[src/rtl/uart_pkg.sv]
// Shared definitions for the UART transmit/receive engines: state encoding,
// frame constants and the parity helper.
package uart_pkg;

    localparam int DATA_BITS            = 8;
    localparam int DEFAULT_CLKS_PER_BIT = 868;

    typedef enum logic [2:0] {
        IDLE   = 3'd0,
        START  = 3'd1,
        DATA   = 3'd2,
        PARITY = 3'd3,
        STOP   = 3'd4
    } uart_state_t;

    // Even parity makes the total count of ones (data + parity) even.
    function automatic logic calc_parity(input logic [DATA_BITS-1:0] data,
                                         input logic                 odd);
        return odd ? ~^data : ^data;
    endfunction

endpackage

[src/rtl/uart_bit_timer.sv]
// Free-running bit-period timer: counts 0..CLKS_PER_BIT-1 and pulses bit_end
// on the last count. Held at zero while clr is high.
module uart_bit_timer #(
    parameter int CLKS_PER_BIT = 868,
    parameter int CNT_W        = 16
) (
    input  logic clk,
    input  logic rst,
    input  logic clr,
    output logic bit_end
);

    localparam logic [CNT_W-1:0] LAST_COUNT = CNT_W'(CLKS_PER_BIT - 1);

    logic [CNT_W-1:0] count_reg;

    assign bit_end = !clr && (count_reg == LAST_COUNT);

    always_ff @(posedge clk or posedge rst) begin
        if (rst) begin
            count_reg <= '0;
        end else if (clr || bit_end) begin
            count_reg <= '0;
        end else begin
            count_reg <= count_reg + 1'b1;
        end
    end

endmodule

[src/rtl/uart_tx_engine.sv]
// UART transmit engine: captures a byte and its frame configuration on
// tx_start and shifts out start, 8 data bits LSB first, optional parity, 1/2 stops.
module uart_tx_engine
    import uart_pkg::*;
#(
    parameter int CLKS_PER_BIT = DEFAULT_CLKS_PER_BIT,
    parameter int CNT_W        = 16
) (
    input  logic       clk,
    input  logic       rst,
    input  logic       tx_start,
    input  logic [7:0] tx_data,
    input  logic       par_en,
    input  logic       par_odd,
    input  logic       two_stop,
    output logic       tx,
    output logic       tx_rdy,
    output logic       tx_done
);

    localparam logic [2:0] LAST_BIT = 3'(DATA_BITS - 1);

    uart_state_t          state_reg, state_next;
    logic                 tx_reg, tx_next;
    logic [DATA_BITS-1:0] shift_reg, shift_next;
    logic [2:0]           bit_idx_reg, bit_idx_next;
    logic                 stop_cnt_reg, stop_cnt_next;
    logic                 par_bit_reg, par_bit_next;
    logic                 par_en_reg, par_en_next;
    logic                 two_stop_reg, two_stop_next;
    logic                 done_reg, done_next;
    logic                 bit_end;

    // The timer is held at zero while idle so every frame starts on a fresh bit period.
    uart_bit_timer #(
        .CLKS_PER_BIT(CLKS_PER_BIT),
        .CNT_W       (CNT_W)
    ) u_bit_timer (
        .clk    (clk),
        .rst    (rst),
        .clr    (state_reg == IDLE),
        .bit_end(bit_end)
    );

    always_ff @(posedge clk or posedge rst) begin
        if (rst) begin
            state_reg    <= IDLE;
            tx_reg       <= 1'b1;
            shift_reg    <= '0;
            bit_idx_reg  <= '0;
            stop_cnt_reg <= 1'b0;
            par_bit_reg  <= 1'b0;
            par_en_reg   <= 1'b0;
            two_stop_reg <= 1'b0;
            done_reg     <= 1'b0;
        end else begin
            state_reg    <= state_next;
            tx_reg       <= tx_next;
            shift_reg    <= shift_next;
            bit_idx_reg  <= bit_idx_next;
            stop_cnt_reg <= stop_cnt_next;
            par_bit_reg  <= par_bit_next;
            par_en_reg   <= par_en_next;
            two_stop_reg <= two_stop_next;
            done_reg     <= done_next;
        end
    end

    // tx_next always carries the level of the bit being entered, so tx stays a pure flop.
    always_comb begin
        state_next    = state_reg;
        tx_next       = tx_reg;
        shift_next    = shift_reg;
        bit_idx_next  = bit_idx_reg;
        stop_cnt_next = stop_cnt_reg;
        par_bit_next  = par_bit_reg;
        par_en_next   = par_en_reg;
        two_stop_next = two_stop_reg;
        done_next     = 1'b0;

        case (state_reg)
            IDLE: begin
                tx_next = 1'b1;
                if (tx_start) begin
                    shift_next    = tx_data;
                    par_en_next   = par_en;
                    two_stop_next = two_stop;
                    par_bit_next  = calc_parity(tx_data, par_odd);
                    bit_idx_next  = '0;
                    stop_cnt_next = 1'b0;
                    tx_next       = 1'b0;
                    state_next    = START;
                end
            end
            START: begin
                if (bit_end) begin
                    bit_idx_next = '0;
                    tx_next      = shift_reg[0];
                    state_next   = DATA;
                end
            end
            DATA: begin
                if (bit_end) begin
                    shift_next = shift_reg >> 1;
                    if (bit_idx_reg == LAST_BIT) begin
                        if (par_en_reg) begin
                            tx_next    = par_bit_reg;
                            state_next = PARITY;
                        end else begin
                            tx_next    = 1'b1;
                            state_next = STOP;
                        end
                    end else begin
                        bit_idx_next = bit_idx_reg + 3'd1;
                        tx_next      = shift_reg[1];
                    end
                end
            end
            PARITY: begin
                if (bit_end) begin
                    tx_next    = 1'b1;
                    state_next = STOP;
                end
            end
            STOP: begin
                if (bit_end) begin
                    if (two_stop_reg && !stop_cnt_reg) begin
                        stop_cnt_next = 1'b1;
                    end else begin
                        done_next  = 1'b1;
                        state_next = IDLE;
                    end
                end
            end
            default: begin
                tx_next    = 1'b1;
                state_next = IDLE;
            end
        endcase
    end

    assign tx      = tx_reg;
    assign tx_rdy  = (state_reg == IDLE);
    assign tx_done = done_reg;

endmodule

[config.mk]
export PLATFORM = ihp-sg13g2
export DESIGN_NAME = uart_tx_engine
export DESIGN_NICKNAME = d
export VERILOG_FILES = /design/src/rtl/uart_pkg.sv /design/src/rtl/uart_bit_timer.sv /design/src/rtl/uart_tx_engine.sv
export SDC_FILE = /design/constraint.sdc
export NUM_CORES = 1
export LEC_CHECK = 0
export ABC_CLOCK_PERIOD_IN_PS = 1200
export BUFFER_PORTS_ARGS = -buffer_cell sg13g2_buf_2
export CAP_MARGIN = 5
export CORE_AREA = 22 22 104 107
export CTS_BUF_LIST = sg13g2_buf_8
export CTS_CLUSTER_SIZE = 7
export DETAILED_ROUTE_END_ITERATION = 8
export DIE_AREA = 0 0 126 129
export PLACE_DENSITY_LB_ADDON = 0.1
export SLEW_MARGIN = 20
export SYNTH_ARGS = -nofsm -noshare
export SYNTH_HDL_FRONTEND = slang
export SYNTH_SLANG_ARGS = --single-unit
[constraint.sdc]
create_clock -name clk -period 1.2 [get_ports clk]
set_input_delay 0.24 -clock clk [delete_from_list [all_inputs] [get_ports clk]]
set_output_delay 0.24 -clock clk [all_outputs]
set_load 0.02 [all_outputs]
After elaboration in Yosys (flattened, before gate mapping)
Cells that the tools add are included.
Storage, ports and cells
  bits in registers: 36
  input bits: 14
  output and inout port bits: 3
Operators by class
  add/subtract/negate cells: 2
  eq/ne operators: 15
  muxes and demuxes: 33
  bitwise logic cells: 1
  reductions and logical operators: 17
Operator list (number)
  2-to-1 mux 3 bit: 12
  adder 16 x 1 -> 16 bit, second input constant: 1
  == test 16 x 10 -> 1 bit, second input constant: 1
  2-to-1 mux 16 bit: 1
  2-to-1 mux 8 bit: 2
  case mux 8 bit (2 select lines): 1
  case mux 3 bit (5 select lines): 1
  2-to-1 mux 1 bit: 13
  != test 2 bit, second input constant: 5
  case mux 3 bit (3 select lines): 1
  != test 2 x 1 -> 1 bit, second input constant: 4
  AND reduction 4 bit: 2
  XNOR reduction 8 bit: 1
  XOR reduction 8 bit: 1
  AND reduction 7 bit: 1
  == test 3 x 2 -> 1 bit, second input constant: 2
  == test 3 bit, second input constant: 2
  case mux 1 bit (5 select lines): 1
  AND reduction 5 bit: 1
  nonzero test 2 bit: 2
  adder 3 x 1 -> 3 bit, second input constant: 1
  == test 3 x 1 -> 1 bit, second input constant: 1
  logical NOT 3 bit: 1
  AND reduction 3 bit: 1
  other kinds (7): 9

Longest topological paths before layout
Gate-level depths: netlist of the first run.
  word-level depth: 5
  gate-level depth with buffers: 7
  depth with buffers taken out: 5

Hierarchy
Synthesis of the first run repeated with hierarchy kept, for this count alone.
Unflattened totals
  cells, all modules: 188
  area total of the unflattened synthesis: 3454.6 um2
Modules (own cells, without submodules)
  uart_tx_engine: times used 1, cells each 105, area each 1979.5 um2
  uart_bit_timer: times used 1, cells each 83, area each 1475.1 um2

Least setup slack after synthesis of the first run
OpenSTA, ideal clock, no wires.
  path type: flip-flop to flip-flop
  start: register state_reg[0]
  end: register shift_reg[1]
  library setup time: 0.118 ns
  arrival: 1.026 ns
  required time: 1.082 ns
  path slack: 0.056 ns
  stages on the path, launching flop included: 6
  path buffers: 2
  clock period less this slack: 1.144 ns
  cells stage by stage: dfrbpq_1 buf_4 nor3_1 a22oi_1 buf_4 mux2_1
On the way
  longest elaborated chain between the ends: 5
  elaborated cells on any way between the ends: 9
  classes of those cells: eq/ne (3); mux (1); reduce/logical (5)
Ends and longest elaborated chain
  start: declaration: RTL line uart_tx_engine.sv:23  | uart_state_t state_reg, state_next;
  start signal: assignment: RTL line uart_tx_engine.sv:57  | state_reg <= state_next;
  logical NOT 3 bit (*)
  net tx_rdy: RTL line uart_tx_engine.sv:17  | output logic tx_rdy,
  logical NOT 1 bit: RTL line uart_bit_timer.sv:17  | assign bit_end = !clr && (count_reg == LAST_COUNT);
  logical AND 1 bit: RTL line uart_bit_timer.sv:17
  != test 2 x 1 -> 1 bit (no source line)
  AND reduction 3 bit (no source line)
  end signal: assignment: RTL line uart_tx_engine.sv:59  | shift_reg <= shift_next;
  end: declaration: RTL line uart_tx_engine.sv:25  | logic [DATA_BITS-1:0] shift_reg, shift_next;
Mark *: on every way through the listed nets, which the timed path passes. The rest lies on a longest branch.
A chain may end at the register's enable or synchronous reset.

Worst setup path in the final report of the first run
  start: register u_bit_timer.count_reg[1]
  end: register bit_idx_reg[0]
On the way
  longest elaborated chain between the ends: 4
  elaborated cells on any way between the ends: 5
  classes of those cells: eq/ne (3); reduce/logical (2)
Ends and longest elaborated chain
  start: declaration: RTL line uart_bit_timer.sv:15  | logic [CNT_W-1:0] count_reg;
  start signal: assignment: RTL line uart_bit_timer.sv:25  | count_reg <= count_reg + 1'b1;
  == test 16 x 10 -> 1 bit (*): RTL line uart_bit_timer.sv:17
  logical AND 1 bit (*): RTL line uart_bit_timer.sv:17
  != test 2 x 1 -> 1 bit (no source line)
  AND reduction 5 bit (no source line) (*)
  end signal: assignment: RTL line uart_tx_engine.sv:60  | bit_idx_reg <= bit_idx_next;
  end: declaration: RTL line uart_tx_engine.sv:26  | logic [2:0] bit_idx_reg, bit_idx_next;
Every way passes the cells marked *; elsewhere a longest branch is shown, timed or not.

==> reports/qor.yml, run 1 <==
dpl.hpwl_mm: 4.342
crit_family: "simple AND/OR/NAND/NOR gates"
metal2Wirelength_mm: 3.211
reg2reg_slack_ns: 0.07
antenna_found_initial: 0
reg2reg_to: "bit_idx_reg[0]"
synth.top_cells.by_area: "dfrbpq_1 51%, mux2_1 8.9%, xnor2_1 7.9%"
startpoint_type: "flop"
ys_seq_area_frac: 0.5081
largest_reg_flops: 16
relSlewSlack: 0.9061
max_freq_mhz: 882.5
rsz0062_at_grt: "false"
avgSynthCellArea_um2: 17.71
outcome: "completed"
synth_cell_type_count: 28
crit_end: "bit_idx_reg[0]"
worst-path-stages: 5
worst_path_largest_cell_delay_ns: 0.20
clkLatencyLatePin_ns: 0.17
crit_arrival_ns: 1.18
placed_cells: 228
die_area_um2: 16250
post-route-period-util: 0.9443
die_height_um: 129
drc: 0
synth_ff_type: "dfrbpq_1"
netlist.area_leader.share: 0.5081
utilization: 0.5965
cp_data_required_time_ns: 1.25
drtIter0Drc: 71
ctsHoldBuffers: 0
grt_max_degree: 9
crit_type: "reg2reg"
via_per_inst: 6.086
synthTopCellsByCount: "36 x dfrbpq_1, 27 x nor2_1, 19 x xnor2_1"
min_path_type: "in2reg"
cts.sinks: 36
antenna_cells: 0
route.metal3.wl_mm: 2.128
tap_cells: 0
portBuffers: 16
finalHoldViolCount: 0
finalSetupViolCount: 0
period_minus_slack_ns: 1.133
fin_area_um2: 4048
setup_tns_ns: 0
wl_metal4_um: 203
synth_warnings: 1
pre_cts_ws_ns: -0.003833
crit_start: "u_bit_timer.count_reg[1]"
post-synth-top-area-cell: "dfrbpq_1"
vias: 1485
cp-end-kind: "flop"
powerDensity_nw_per_um2: 633.0
synth.most_common_cell: "dfrbpq_1"
clkTransAtPathRegs_ns: 0.03
layout.nets: 256
overflow: 0
drv_fanout: 0
routedWlPerCell_um: 22.71
ir_drop_mv: 10.25
initial_utilization: 0.5115
ys_ff_latch: 36
wl_mm: 5.542
final_cell_count_no_fill: 244
synth_nets: 210
cts_max_path_buffers: 2
rows: 22
grt_pass1_vias: 1562
cp_max_fo: 3
drive_above_1_share: 0.1844
grt_pass1_wl_mm: 9.230
cellLeakagePower_nw: 192.2
syn_inst: 196
worstMarginPinSlew_ns: 0.2353
max_cap_violations: 0
root_buffer: "buf_8"
path_buf_inv: 0
ff2ff_path_depth: 5
die_x_um: 126
fin_skew_ns: 0.002898
drv_slew: 0
dr.pass1.iters: 4
grt_usage: 0.05180
coreArea_um2: 6786
ant_nets: 0
ios: 17
slowest_stage: "dfrbpq_1"
n_fill_cell: 363
cts_tree: "done"
syn_area_um2: 3471
placed_area_um2: 3745
fin_ws_ns: 0.06683
h-tree-depth: 3
place_congestion: 0.4907
cp_cell_sequence: "nand4_1 > nor4_2 > a21o_1 > nor2b_2 > mux2_1"
r2r-start: "u_bit_timer.count_reg[1]"
synthToLayoutAreaGrowth_pct: 16.62
numCtsBuffers: 9
==> cells by family after synthesis <==
| logic type | after synthesis | share of synthesized area |
|---|---|---|
| buffers and inverters | 18 | 0.03607 |
| AOI/OAI and AO/OA | 25 | 0.07160 |
| xor gates and xnor gates | 24 | 0.1004 |
| DFF | 36 | 0.5081 |
| muxes | 17 | 0.08887 |
| and+or+nand+nor | 76 | 0.1950 |
==> final cells by class <==
cell class              instances  area, um^2  area share
inverters                      12       65.32     0.01614
clock inverters                 4       21.77    0.005379
clock buffers                   9       212.3     0.05244
flip-flops and latches         36        1767      0.4366
repair buffers                 41       372.0     0.09189
multi-input cells             142        1609      0.3976
==> worst min path at each step <==
stage	start	endpoint	slack [ns]	depth (start not counted)
after global placement	stop_cnt_reg	stop_cnt_reg	0.27	2
after CTS	par_en	par_en_reg	0.25	2
after detailed placement	par_bit_reg	par_bit_reg	0.28	2
after global routing	par_en	par_en_reg	0.26	2
final	par_en	par_en_reg	0.26	2
after floorplan	stop_cnt_reg	stop_cnt_reg	0.26	2
==> routing by layer <==
metal,track usage,share of wire,vias up
Metal1,-,-,785
Metal2,0.1454,0.58,666
Metal5,0,0,-
Metal3,0.07231,0.38,34
Metal4,0,0.037,0
==> power breakdown <==
part / internal, mW / total [mW] / switching [mW]
Sequential: 1.60 / 1.60 / 0
Clock: 0.559 / 0.882 / 0.323
Combinational: 0.0368 / 0.0776 / 0.0407
Total: 2.20 / 2.56 / 0.364
==> repair_timing <==
action	in CTS	in global routing
pin swaps	0	5
gates resized for setup	1	9
endpoints found under the setup margin	1	18
setup buffers	0	3
==> through the flow <==
| step | power, mW | hold slack, ns |
|---|---|---|
| finish | 2.562 | 0.2646 |
| CTS | 2.586 | 0.2526 |
| global placement | 1.691 | 0.2748 |
| global route | 2.634 | 0.2557 |
| detailed placement | 1.693 | 0.2813 |
| floorplan | 1.659 | 0.2626 |
==> placed cells by master, fill, tap and decap left out, drive strengths merged, types with 2 or more instances in the layout <==
cell    synthesis  layout
a22oi           2       2
nor3            6       6
nor2           27      27
nor2b           4       4
nand2b          3       3
nand2          15      15
inv            12      16
xor2            5       5
dfrbpq         36      36
and2            6       6
xnor2          19      19
buf             6      50
a21oi          11      11
o21ai           8       8
a21o            2       2
nand3           2       2
mux2           17      17
a221oi          2       2
nand4           5       5
nor4            5       5
Note: power is estimated with default switching activity, not from simulation.
==> run 2, diff against run 1 <==
CTS_BUF_LIST = not set   (was sg13g2_buf_8)
==> reports/qor.yml, run 2 (same netlist as run 1, synthesis figures left out) <==
outcome: "completed"  # unchanged
cts_max_path_buffers: 2  # unchanged
fin_hold_ws_ns: 0.2089  # was 0.2646 ns
powerDensity_nw_per_um2: 561.1  # was 633.0 nW/um^2
placed_cells: 228  # unchanged
cp_data_required_time_ns: 1.31  # was 1.25 ns
drv_slew: 0  # unchanged
final_cell_count_no_fill: 244  # unchanged
overflow: 0  # unchanged
crit_arrival_ns: 1.24  # was 1.18 ns
rows: 22  # unchanged
clkTransAtPathRegs_ns: 0.04  # was 0.03 ns
dpl.hpwl_mm: 4.342  # unchanged
final_cell_mix: "34 x dfrbpq_1, 27 x nor2_1, 20 x buf_2"  # unchanged
layout_commonest_cell: "dfrbpq_1"  # unchanged
drv_fanout: 0  # unchanged
antenna_cells: 0  # unchanged
numCtsBuffers: 9  # unchanged
worst_path_largest_cell_delay_ns: 0.20  # about the same
clkLatencyLatePin_ns: 0.23  # was 0.17 ns
cts_tree: "done"  # unchanged
worstMarginPinSlew_ns: 0.2358  # was 0.2353 ns
ios: 17  # unchanged
fin_ws_ns: 0.06547  # was 0.06683 ns
crit_type: "reg2reg"  # unchanged
grt_pass1_wl_mm: 9.216  # was 9.230 mm
period_minus_slack_ns: 1.135  # was 1.133 ns
hold_path_depth: 2  # unchanged
cp_cell_sequence: "nand4_1 > nor4_2 > a21o_1 > nor2b_2 > mux2_1"  # unchanged
rsz0062_at_grt: "false"  # unchanged
slowest_stage: "dfrbpq_1"  # unchanged
grt_max_degree: 9  # unchanged
vias: 1493  # was 1485
cp_max_fo: 3  # unchanged
synthToLayoutAreaGrowth_pct: 14.58  # was 16.62%
cts.sinks: 36  # unchanged
post-route-period-util: 0.9454  # was 0.9443
reg2reg_slack_ns: 0.07  # about the same
dr.pass1.iters: 4  # unchanged
busiest_layer: "Metal2"  # unchanged
die_area_um2: 16250  # unchanged
max_cap_violations: 0  # unchanged
initial_utilization: 0.5115  # unchanged
gr-usage-metal3: 0.07187  # was 0.07231
antenna_found_initial: 0  # unchanged
routedWlPerCell_um: 22.78  # was 22.71 um
cp-end-kind: "flop"  # unchanged
largest_reg_flops: 16  # unchanged
startpoint_type: "flop"  # unchanged
cellLeakagePower_nw: 193.8  # was 192.2 nW
grt_usage: 0.05167  # was 0.05180
die_x_um: 126  # unchanged
place_congestion: 0.4907  # unchanged
drc: 0  # unchanged
tap_cells: 0  # unchanged
ctsHoldBuffers: 0  # unchanged
grt_util_metal4: 0  # unchanged
via_per_inst: 6.119  # was 6.086
drive_above_1_share: 0.1885  # was 0.1844
relSlewSlack: 0.9060  # was 0.9061
die_height_um: 129  # unchanged
root_buffer: "buf_4"  # was buf_8
finalSetupViolCount: 0  # unchanged
layout.nets: 256  # unchanged
fin_skew_ns: 0.005007  # was 0.002898 ns
pre_cts_ws_ns: -0.003833  # unchanged
grtUsagemetal2: 0.1454  # unchanged
grt_pass1_vias: 1566  # was 1562
min_path_type: "in2reg"  # unchanged
drtIter0Drc: 74  # was 71
ff2ff_path_depth: 5  # unchanged
wl_mm: 5.559  # was 5.542 mm
finalHoldViolCount: 0  # unchanged
ir_drop_mv: 4.538  # was 10.25 mV
portBuffers: 16  # unchanged
coreArea_um2: 6786  # unchanged
max_freq_mhz: 881.4  # was 882.5 MHz
h-tree-depth: 3  # unchanged
ant_nets: 0  # unchanged
-- run 2: cell count changes in the layout (fill, tap and decap cells not counted) --
cell and change:
nor4_2 +1, buf_4 +9, nor4_1 -1, buf_8 -9
-- run 2: cell type report --
cell class,instances,area [um^2]
clock inverters,4,21.77
inverters,12,65.32
clock buffers,9,130.6
repair buffers,41,372.0
multi-input cells,142,1620
fillers,366,2809
flip-flops and latches,36,1767
-- run 2: what timing repair did --
action	in CTS	in global routing
pin swaps	0	5
setup buffers	0	3
hold endpoints to repair	0	0
endpoints found under the setup margin	2	18
resized for setup	2	9
-- run 2: worst max-delay path, delay by kind of cell (launching register included) --
family	cells	cell delay, ns
and+or+nand+nor	3	0.46
DFF	1	0.20
AOI/OAI and AO/OA	1	0.18
muxes	1	0.18
-- run 2: per-stage QoR --
step / TNS (ns) / utilization / total power, mW / cell area, um^2
detailed placement: -0.003833 / 0.5519 / 1.693 / 3745
floorplan: 0 / - / 1.659 / 3471
finish: 0 / 0.5861 / 2.232 / 3977
global route: 0 / 0.5861 / 2.302 / 3977
CTS: 0 / 0.5759 / 2.254 / 3908
global placement: 0 / 0.5519 / 1.691 / 3745
-- run 2: layer usage --
layer	wire [um]	vias up	share of wire
Metal1	-	785	-
Metal2	3250	672	0.58
Metal3	2188	36	0.39
Metal4	120	0	0.022
Metal5	0	-	0
-- run 2: worst paths after layout --
kind | endpoint | start
setup / recovery | bit_idx_reg[0] | u_bit_timer.count_reg[1]
hold / removal | par_en_reg | par_en
setup reg to reg | bit_idx_reg[0] | u_bit_timer.count_reg[1]
hold reg to reg | par_bit_reg | par_bit_reg
max in group asynchronous | state_reg[2] | rst
min in group asynchronous | u_bit_timer.count_reg[5] | rst
-- run 2: report_power, final --
group | total, mW | internal [mW] | switching (mW)
Combinational | 0.0775 | 0.0368 | 0.0407
Clock | 0.557 | 0.284 | 0.273
Sequential | 1.60 | 1.60 | 0
==> run 3, diff against run 2 <==
GPL_TIMING_DRIVEN = 0   (was not set)
==> reports/qor.yml, run 3 (same netlist as run 1, synthesis figures left out) <==
startpoint_type: "flop"  # unchanged
cp-end-kind: "flop"  # unchanged
finalHoldViolCount: 0  # unchanged
synthToLayoutAreaGrowth_pct: 15.42  # was 14.58%
crit_family: "simple AND/OR/NAND/NOR gates"  # unchanged
min_path_type: "in2reg"  # unchanged
vias: 1503  # was 1493
tap_cells: 0  # unchanged
cp_data_required_time_ns: 1.31  # about the same
wl_mm: 5.669  # was 5.559 mm
h-tree-depth: 3  # unchanged
fin_area_um2: 4006  # was 3977 um^2
rsz0062_at_grt: "true"  # was false
dr.pass1.iters: 4  # unchanged
layout_commonest_cell: "dfrbpq_1"  # unchanged
post-route-period-util: 0.9705  # was 0.9454
dpl.hpwl_mm: 4.111  # was 4.342 mm
worstMarginPinSlew_ns: 0.2416  # was 0.2358 ns
switching_share: 0.1441  # was 0.1405
rows: 22  # unchanged
place_congestion: 0.4912  # was 0.4907
cts_max_path_buffers: 2  # unchanged
final_cell_mix: "32 x dfrbpq_1, 27 x nor2_1, 23 x buf_2"  # was 34 x dfrbpq_1, 27 x nor2_1, 20 x buf_2
coreArea_um2: 6786  # unchanged
antenna_found_initial: 0  # unchanged
crit_arrival_ns: 1.27  # was 1.24 ns
drv_slew: 0  # unchanged
cp_cell_sequence: "nand4_1 > nor4_2 > and2_2 > a22oi_1 > buf_8 > mux2_1"  # was nand4_1 > nor4_2 > a21o_1 > nor2b_2 > mux2_1
gr-usage-metal3: 0.07495  # was 0.07187
ios: 17  # unchanged
slowest_stage: "dfrbpq_2"  # was dfrbpq_1
numCtsBuffers: 9  # unchanged
grt_util_metal4: 0  # unchanged
path_buf_inv: 1  # was 0
die_area_um2: 16250  # unchanged
die_x_um: 126  # unchanged
layout.nets: 259  # was 256
grt_pass1_wl_mm: 9.036  # was 9.216 mm
crit_type: "reg2reg"  # unchanged
p_int_mw: 1.918  # about the same
setup_tns_ns: 0  # unchanged
drv_fanout: 0  # unchanged
drtIter0Drc: 79  # was 74
combPwrFrac: 0.034  # was 0.035
fin_ws_ns: 0.03538  # was 0.06547 ns
utilization: 0.5904  # was 0.5861
grtUsagemetal2: 0.1394  # was 0.1454
fin_skew_ns: 0.004005  # was 0.005007 ns
placed_area_um2: 3696  # was 3745 um^2
initial_utilization: 0.5115  # unchanged
grt_usage: 0.05129  # was 0.05167
cp_max_fo: 8  # was 3
root_buffer: "buf_4"  # unchanged
max_cap_violations: 0  # unchanged
overflow: 0  # unchanged
antenna_cells: 0  # unchanged
cellLeakagePower_nw: 193.5  # was 193.8 nW
grt_max_degree: 9  # unchanged
switchingPower_mw: 0.3231  # was 0.3136 mW
largest_reg_flops: 16  # unchanged
max_freq_mhz: 858.6  # was 881.4 MHz
pre_cts_ws_ns: -0.1628  # was -0.003833 ns
drive_above_1_share: 0.2024  # was 0.1885
pwr-share-clk: 0.253  # was 0.250
cts_tree: "done"  # unchanged
finalSetupViolCount: 0  # unchanged
cts.sinks: 36  # unchanged
worst_path_largest_cell_delay_ns: 0.21  # was 0.20 ns
outcome: "completed"  # unchanged
portBuffers: 16  # unchanged
period_minus_slack_ns: 1.165  # was 1.135 ns
clkLatencyLatePin_ns: 0.22  # was 0.23 ns
drc: 0  # unchanged
relSlewSlack: 0.9036  # was 0.9060
ir_drop_mv: 3.251  # was 4.538 mV
total_power_mw: 2.241  # was 2.232 mW
die_height_um: 129  # unchanged
via_per_inst: 6.085  # was 6.119
busiest_layer: "Metal2"  # unchanged
ant_nets: 0  # unchanged
powerDensity_nw_per_um2: 559.4  # was 561.1 nW/um^2
grt_pass1_vias: 1527  # was 1566
routedWlPerCell_um: 22.95  # was 22.78 um
clkTransAtPathRegs_ns: 0.04  # about the same
seqPwrFrac: 0.713  # was 0.716
[run 3: cell types whose count changed in the layout (fill, tap and decap cells not counted), sizes merged]
cell	before	now
buf	50	53
[run 3: power by group through the flow]
stage / Clock (mW) / Combinational (mW) / Sequential (mW)
3_5_place_dp: 0 / 0.0759 / 1.61
2_1_floorplan: 0 / 0.0434 / 1.62
3_3_place_gp: 0 / 0.0698 / 1.62
5_1_grt: 0.637 / 0.0837 / 1.60
4_1_cts: 0.591 / 0.0767 / 1.60
6_report: 0.568 / 0.0755 / 1.60
[run 3: final timing paths]
path	from	end	slack (ns)	cells past startpoint
max in group asynchronous	rst	bit_idx_reg[1]	0.35	5
max	u_bit_timer.count_reg[0]	shift_reg[2]	0.04	6
min	par_en	par_en_reg	0.21	2
min reg2reg	par_bit_reg	par_bit_reg	0.29	2
max reg2reg	u_bit_timer.count_reg[0]	shift_reg[2]	0.04	6
min in group asynchronous	rst	u_bit_timer.count_reg[3]	0.34	3
[run 3: repair_timing]
| action | in CTS | in global routing |
|---|---|---|
| pin swaps | 5 | 6 |
| resized for setup | 7 | 12 |
| hold buffers | 0 | 0 |
| setup endpoints to repair | 19 | 22 |
| setup buffers | 5 | 6 |
[run 3: area by class of cell]
class,count,area [um^2]
Clock buffer,9,130.6
Clock inverter,4,21.77
Inverter,12,65.32
Buffer,6,68.95
Multi-Input combinational cell,142,1609
Timing Repair Buffer,38,339.3
Sequential cell,36,1771
Fill cell,359,2780
[run 3: stage by stage]
stage	cells	hold WS [ns]
2_1_floorplan	196	0.2626
3_5_place_dp	223	0.2778
4_1_cts	241	0.1959
6_report	247	0.2063
5_1_grt	247	0.1797
3_3_place_gp	212	0.2762
[run 3: per-layer routing]
metal   share of wire  routed length, um  vias up
Metal3           0.41               2310       33
Metal2           0.55               3142      679
Metal1              -                  -      791
Metal5              0                  0        -
Metal4          0.038                216        0
